--- src/rtl/vec_mag_apb_master.sv ---
// vec_mag_apb_master: turns single commands into APB3 transfers and returns one response per command.
// Optional feature: define VEC_MAG_APB_MST_TIMEOUT_EN to abort ACCESS after TIMEOUT_CYCLES cycles without pready_i.
// TXN_CNT_RESET is the value txn_cnt_o takes in reset; it stays 0 in normal use.
//
// Handshakes: a transfer happens on a rising edge where valid and ready are both high.
// A valid is never withdrawn before its transfer. The payload stays stable while valid waits for ready.
// cmd_*: the master offers ready only in IDLE. rsp_*: the master holds valid and its data until ready.
module vec_mag_apb_master #(
   parameter int          APB_ADDR_WIDTH = 12,
   parameter int          TIMEOUT_CYCLES = 16,
   parameter logic [15:0] TXN_CNT_RESET  = 16'h0000
) (
   input  logic                      clk,
   input  logic                      rst_n,
   input  logic                      cmd_valid_i,
   output logic                      cmd_ready_o,
   input  logic [APB_ADDR_WIDTH-1:0] cmd_addr_i,
   input  logic                      cmd_write_i,
   input  logic [31:0]               cmd_wdata_i,
   output logic                      rsp_valid_o,
   input  logic                      rsp_ready_i,
   output logic [31:0]               rsp_rdata_o,
   output logic                      rsp_err_o,
   output logic                      rsp_timeout_o,
   output logic                      psel_o,
   output logic                      penable_o,
   output logic                      pwrite_o,
   output logic [APB_ADDR_WIDTH-1:0] paddr_o,
   output logic [31:0]               pwdata_o,
   input  logic [31:0]               prdata_i,
   input  logic                      pready_i,
   input  logic                      pslverr_i,
   output logic [15:0]               txn_cnt_o,
   output logic [1:0]                dbg_state_o
);

   typedef enum logic [1:0] {
      IDLE   = 2'd0,
      SETUP  = 2'd1,
      ACCESS = 2'd2,
      RESP   = 2'd3
   } state_t;

   state_t                    state_q, state_d;
   logic                      armed_q;
   logic [APB_ADDR_WIDTH-1:0] addr_q;
   logic                      write_q;
   logic [31:0]               wdata_q;
   logic [31:0]               rdata_q;
   logic                      err_q;
   logic [15:0]               cnt_q;
   logic                      cmd_hs;
   logic                      done;
   logic                      abort;

   // armed_q keeps cmd_ready_o low until the first edge after reset release.
   assign cmd_ready_o = armed_q && (state_q == IDLE);
   assign cmd_hs      = cmd_valid_i && cmd_ready_o;
   assign done        = (state_q == ACCESS) && pready_i;

`ifdef VEC_MAG_APB_MST_TIMEOUT_EN
   logic [15:0] acc_cnt_q;
   logic        timeout_q;

   // An abort happens only on the TIMEOUT_CYCLES-th ACCESS cycle, and only if pready_i is low then.
   assign abort = (state_q == ACCESS) && !pready_i && (acc_cnt_q == 16'(TIMEOUT_CYCLES - 1));

   // Count ACCESS cycles of the current transfer. The counter is 0 on the first ACCESS cycle.
   always_ff @(posedge clk or negedge rst_n) begin
      if (!rst_n)                acc_cnt_q <= '0;
      else if (state_q == ACCESS) acc_cnt_q <= acc_cnt_q + 16'd1;
      else                       acc_cnt_q <= '0;
   end

   // Timeout flag of the response. It changes only when ACCESS ends.
   always_ff @(posedge clk or negedge rst_n) begin
      if (!rst_n)     timeout_q <= 1'b0;
      else if (done)  timeout_q <= 1'b0;
      else if (abort) timeout_q <= 1'b1;
   end

   assign rsp_timeout_o = timeout_q;
`else
   assign abort         = 1'b0;
   assign rsp_timeout_o = 1'b0;
`endif

   // State register and the flag that arms cmd_ready_o after reset.
   always_ff @(posedge clk or negedge rst_n) begin
      if (!rst_n) begin
         state_q <= IDLE;
         armed_q <= 1'b0;
      end else begin
         state_q <= state_d;
         armed_q <= 1'b1;
      end
   end

   // Next-state logic and the APB strobes decoded from the state.
   always_comb begin
      state_d   = state_q;
      psel_o    = 1'b0;
      penable_o = 1'b0;
      case (state_q)
         IDLE:    if (cmd_hs) state_d = SETUP;
         SETUP: begin
            psel_o  = 1'b1;
            state_d = ACCESS;
         end
         ACCESS: begin
            psel_o    = 1'b1;
            penable_o = 1'b1;
            if (done || abort) state_d = RESP;
         end
         RESP:    if (rsp_ready_i) state_d = IDLE;
         default: state_d = IDLE;
      endcase
   end

   // Capture the command on its handshake. Write data is zeroed for reads so pwdata_o stays 0.
   always_ff @(posedge clk or negedge rst_n) begin
      if (!rst_n) begin
         addr_q  <= '0;
         write_q <= 1'b0;
         wdata_q <= '0;
      end else if (cmd_hs) begin
         addr_q  <= cmd_addr_i;
         write_q <= cmd_write_i;
         wdata_q <= cmd_write_i ? cmd_wdata_i : 32'h0;
      end
   end

   // Capture the response when ACCESS ends. The response then holds through RESP.
   always_ff @(posedge clk or negedge rst_n) begin
      if (!rst_n) begin
         rdata_q <= '0;
         err_q   <= 1'b0;
      end else if (done) begin
         rdata_q <= write_q ? 32'h0 : prdata_i;
         err_q   <= pslverr_i;
      end else if (abort) begin
         rdata_q <= '0;
         err_q   <= 1'b1;
      end
   end

   // Completed-transfer counter. Aborted transfers also count. The counter wraps naturally at 16 bits.
   always_ff @(posedge clk or negedge rst_n) begin
      if (!rst_n)              cnt_q <= TXN_CNT_RESET;
      else if (done || abort)  cnt_q <= cnt_q + 16'd1;
   end

   assign paddr_o     = addr_q;
   assign pwrite_o    = write_q;
   assign pwdata_o    = wdata_q;
   assign rsp_valid_o = (state_q == RESP);
   assign rsp_rdata_o = rdata_q;
   assign rsp_err_o   = err_q;
   assign txn_cnt_o   = cnt_q;
   assign dbg_state_o = state_q;

endmodule

--- config.mk ---
export PLATFORM = asap7
export DESIGN_NAME = vec_mag_apb_master
export DESIGN_NICKNAME = d
export VERILOG_FILES = /design/src/rtl/vec_mag_apb_master.sv
export SDC_FILE = /design/constraint.sdc
export NUM_CORES = 1
export LEC_CHECK = 0
export BUFFER_PORTS_ARGS = -buffer_cell BUFx4_ASAP7_75t_R
export CAP_MARGIN = 0
export CORE_MARGIN = 1
export CORE_UTILIZATION = 55
export CORNER = TC
export CTS_BUF_LIST = BUFx16f_ASAP7_75t_R
export DETAILED_ROUTE_END_ITERATION = 6
export PLACE_DENSITY = 0.84
export SKIP_LAST_GASP = 1
export SLEW_MARGIN = 20
export SYNTH_ARGS = -nofsm -noshare
export SYNTH_HDL_FRONTEND = slang
export SYNTH_SLANG_ARGS = --single-unit
export TNS_END_PERCENT = 50
--- constraint.sdc ---
# times in ps, capacitances in fF
create_clock -name clk -period 420 [get_ports clk]
set_input_delay 42 -clock clk [delete_from_list [all_inputs] [get_ports clk]]
set_output_delay 42 -clock clk [all_outputs]
set_load 10 [all_outputs]
# ---- After elaboration in Yosys (flattened, before gate mapping)
# Cells that the tools add are included.
dict set report op_classes {
  reduce_logical 6
  add_sub_neg 1
  n_eq_ne 6
  mux 10
}
# operator n
set op_table {}
lappend op_table {{32-bit 2-to-1 mux} 3}
lappend op_table {{16-bit by 1-bit adder with 16-bit output, second input constant} 1}
lappend op_table {{2-bit case mux with 4 select lines} 1}
lappend op_table {{2-bit 2-to-1 mux} 3}
lappend op_table {{2-bit equality test, second input constant} 2}
lappend op_table {{2-bit != test, second input constant} 2}
lappend op_table {{1-bit logical AND} 3}
lappend op_table {{1-bit 2-to-1 mux} 3}
lappend op_table {{3-bit AND reduction} 1}
lappend op_table {{2-bit by 1-bit equality test with 1-bit output, second input constant} 1}
lappend op_table {{2-bit logical NOT} 1}
lappend op_table {{2-bit by 1-bit != test with 1-bit output, second input constant} 1}
lappend op_table {{2-bit OR reduction} 1}
dict set report word_totals {
  in_bits 83
  output_inout_bits 101
  word_cells 31
  regBits 97
}

# ---- Longest topological paths before layout
dict set report depth {
  word_depth 5
  mapped_depth 6
  mapped_depth_nobuf 4
}

# ---- Least setup slack after synthesis
# No wires, ideal clock.
dict set report synth_timing {
  kind {flip-flop to flip-flop}
  startpoint {register state_q[1], in the netlist dbg_state_o[1]}
  endpoint {register rdata_q[24], in the netlist rsp_rdata_o[24]}
  synth_period_minus_slack_ps 281.5
  path_stages_with_launch 7
  path_buffers 2
  slack_ps 138.5
  setup_ps 20.4
  t_arrival_ps 261.0
  cell_sequence {DFFASRHQNx1 BUFx3 INVx1 AND3x1 BUFx3 AND3x1 AO21x1}
}
dict set report synth_via {
  elab_chain_len 2
}
# element line_no
set synth_rtl {}
lappend synth_rtl {{from (decl)} 44} ;# state_t state_q, state_d;
lappend synth_rtl {{from (signal assigned)} 94} ;# state_q <= state_d;
lappend synth_rtl {{2-bit equality test} 59} ;# assign done = (state_q == ACCESS) && pready_i;
lappend synth_rtl {{1-bit logical AND} 59}
lappend synth_rtl {{to (signal assigned)} 139} ;# rdata_q <= write_q ? 32'h0 : prdata_i;
lappend synth_rtl {{to (decl)} 49} ;# logic [31:0] rdata_q;
# Every way passes these cells.
# A chain may end at the register's enable or synchronous reset.

# ---- Worst setup path after layout
dict set report layout_timing {
  startpoint {register state_q[0], in the netlist dbg_state_o[0]}
  endpoint {register addr_q[9], in the netlist paddr_o[9]}
}
dict set report layout_via {
  elab_chain_len 3
}
# element line_no
set layout_rtl {}
lappend layout_rtl {{2-bit logical NOT} 57} ;# assign cmd_ready_o = armed_q && (state_q == IDLE);
lappend layout_rtl {{1-bit logical AND} 57}
lappend layout_rtl {{1-bit logical AND} 58} ;# assign cmd_hs = cmd_valid_i && cmd_ready_o;
lappend layout_rtl {{to (signal assigned)} 127} ;# addr_q <= cmd_addr_i;
lappend layout_rtl {{to (decl)} 46} ;# logic [APB_ADDR_WIDTH-1:0] addr_q;
# Every way passes these cells.

==> run_results.csv <==
group,metric,value,unit
run_status,result_of_the_run,"completed",
cells_and_area,layout.filler_cells,551,
detailed_routing,detail_route.wirelength.m2,462,um
placed_design,gpl.final_weighted_congestion,0.557,
global_routing,grt_pass1_vias,4604,
critical_path,critical_path.startpoint,"dbg_state_o[0]",
timing,timing.fmax,3200,MHz
power,power_density,19500,nW/um2
clocking,postCtsSetupBuffers,0,
timing,finClkSkew,4.19,ps
clocking,cts_tree,"built",
critical_path,worst-path-buf-inv,1,
power,power,1.75,mW
critical_path,timing.critical_path.fanout_max,30,
logic_synthesis,yosys.cell_types.count,24,
clocking,insertion_delay,48,ps
clocking,cts.root.buffer_cell,"BUFx16f",
clocking,cts_hold_buffers,0,
detailed_routing,m4RoutedLength,185,um
clocking,worst_setup_hold_path_clk_slew,12,ps
critical_path,timing_worst_setup_path_type,"flop to flop",
cells_and_area,syn2layout_area_growth,43.5,%
detailed_routing,routed_via_density,6.26,
timing,max-slew-margin-rel,0.300,
timing,final-setup-viol-count,0,
die,floorplan.die.width,12.7,um
cells_and_area,register_area,36.8,um2
power,leakage,67.9,nW
logic_synthesis,async_flop_share,1.00,
placed_design,post-dp-hpwl,1080,um
global_routing,grt_remaining_overflow,0,
cells_and_area,final_layout_size_suffix_gt1_frac,0.323,
timing,post-route-min-period,312,ps
critical_path,worst-r2r-cell-count,4,
critical_path,critPathSlowestCell,"DFFASRHQNx1",
clocking,ctsHtreeMaxLevel,3,
cells_and_area,antennaDiodeCount,0,
detailed_routing,antenna_violating_nets_post_route,0,
critical_path,max_stage_delay,87,ps
logic_synthesis,post_synth_inst_count,430,
detailed_routing,final_routed_drc_violation_total,0,
detailed_routing,finalWirelength,1430,um
die,die_area,161,um2
die,initial_utilization,0.560,
clocking,cts-root-to-sink-buffers,2,
clocking,cts_inserted_buffers,9,
timing,tightestPinTransition,224,ps
cells_and_area,utilization,0.804,
logic_synthesis,yosys_warnings,1,
critical_path,rrSetupSlack,108,ps
critical_path,r2r-start,"dbg_state_o[0]",
timing,hold_viol_final,0,
global_routing,grt_start_max_net_pins,98,
timing,totalNegativeSetupSlack,0,ps
flow_run,max_cap_viol_count,0,
critical_path,worstPathCellList,"NAND2x1 -> OR3x1 -> BUFx3 -> AO21x1",
cells_and_area,multi_input_comb_area,19.4,um2
die,die_height,12.7,um
die,core_region_area,112,um2
detailed_routing,wl_m3,694,um
critical_path,timing.critical_path.to,"paddr_o[9]",
global_routing,grt_use_total,0.108,
placed_design,port_buffers,182,
logic_synthesis,synth_flop_cell,"DFFASRHQNx1",
critical_path,cp-end-kind,"flop",
critical_path,critPathArrivalTime,339,ps
logic_synthesis,yosysSeqAreaShare,0.586,
detailed_routing,via_count,4888,
clocking,post_cts_resized,0,
timing,report.final.slew_viol_count,0,
timing,timing.final.crit_share,0.744,
logic_synthesis,avgSynthCellArea,0.146,um2
global_routing,grt_first_pass_wirelength,2240,um
detailed_routing,drt_iter0_markers,101,
min_path,min-delay-path-class,"input pin to async pin",
cells_and_area,final_layout_net_count,782,
critical_path,cp_num_cells,4,
die,floorplan.io_pins,184,
critical_path,worstSetupStartpointType,"flop",
timing,rsz0062_at_grt,"false",
detailed_routing,avgRoutedWirePerCell,1.83,um
critical_path,cpLargestDelayFamily,"simple AND/OR/NAND/NOR gates",
die,core.rowCount,39,
detailed_routing,first_pass_iters,3,
critical_path,ff_to_ff_end,"paddr_o[9]",
logic_synthesis,synthesis.area,62.7,um2
power,worst_ir_drop_vdd,9.12,mV
clocking,cts_num_sinks,97,
critical_path,worst_ep_required_time,447,ps
logic_synthesis,synth.ff_latch_count,97,
-- routing by layer --
metal	up-vias	share of wire	track usage
M4	122	0.13	0.0420
M6	0	0	0
M2	2540	0.32	0.232
M1	1781	-	-
M7	-	0	0
M3	445	0.48	0.215
M5	0	0.062	0.0451
-- cells by family after synthesis --
family          Yosys count  synth area share
flops                    97             0.586
other cells               2           0.00140
simple gates            108             0.155
xor+xnor                 14            0.0374
buf+inv                 127             0.103
compound gates           82             0.116
-- worst reg2reg max path, stage delays in order (launching register included) --
cell and delay [ps]:
DFFASRHQNx1 87, NAND2x1 37, OR3x1 66, BUFx3 66
AO21x1 37
-- registers in the layout, summed over array words and instances, names as in the netlist --
name and flops:
pwdata_o 32, rsp_rdata_o 32, txn_cnt_o 16, paddr_o 12
dbg_state_o 2, armed_q 1, pwrite_o 1, rsp_err_o 1
-- cell usage after synthesis, types with 4 or more instances --
| cell type | n | area share |
|---|---|---|
| AND2x2 | 18 | 0.025 |
| AND3x1 | 65 | 0.091 |
| BUFx3 | 6 | 0.0084 |
| XNOR2x2 | 6 | 0.015 |
| XNOR2x1 | 7 | 0.020 |
| DFFASRHQNx1 | 97 | 0.59 |
| INVx1 | 99 | 0.069 |
| BUFx2 | 21 | 0.024 |
| OR5x1 | 5 | 0.0093 |
| OR3x1 | 4 | 0.0056 |
| AO21x1 | 78 | 0.11 |
| NOR2x1 | 4 | 0.0056 |
| OR4x1 | 7 | 0.011 |
-- layout by cell type (no fill, tap or decap), drive strengths merged, types with 4 or more instances in the layout --
cell type  count
XNOR2         13
DFFASRHQN     97
BUF          197
OR4            8
OR3            4
AND3          65
TIEHI         98
AO21          78
INV          106
AND2          18
OR5            5
NOR2           4
-- worst min path at each step --
stage	startpoint	end	slack [ps]
after floorplan	rst_n	armed_q	21
after global placement	txn_cnt_o[15]	txn_cnt_o[15]	66
after detailed placement	txn_cnt_o[15]	txn_cnt_o[15]	68
after CTS	rsp_ready_i	dbg_state_o[1]	27
after global routing	rst_n	pwdata_o[4]	4
final	rst_n	pwdata_o[4]	6
-- power by group --
group	switching, mW	total [mW]	leakage [nW]	internal (mW)
registers	0.0568	0.480	16.1	0.424
clock network	0.0980	0.247	4.78	0.149
logic	0.682	1.03	47.1	0.343
-- stage by stage --
step / instance area, um2 / hold slack, ps / setup WS (ps) / instances
floorplan: 67.0 / 20.8 / 139 / 527
global placement: 86.1 / 66.2 / 117 / 764
detailed placement: 86.1 / 67.6 / 115 / 764
CTS: 89.3 / 27.0 / 113 / 779
global route: 90.0 / 4.12 / 95.5 / 781
finish: 90.0 / 6.22 / 108 / 781
-- final cells by class --
class,instances,share of cell area
clock buffers,9,0.0321
repair buffers,188,0.219
multi-input cells,204,0.215
clock inverters,6,0.00308
tie cells,99,0.0481
inverters,100,0.0489
well taps,78,0.0253
flip-flops and latches,97,0.408
No activity file was read; power rests on OpenSTA's default activity.
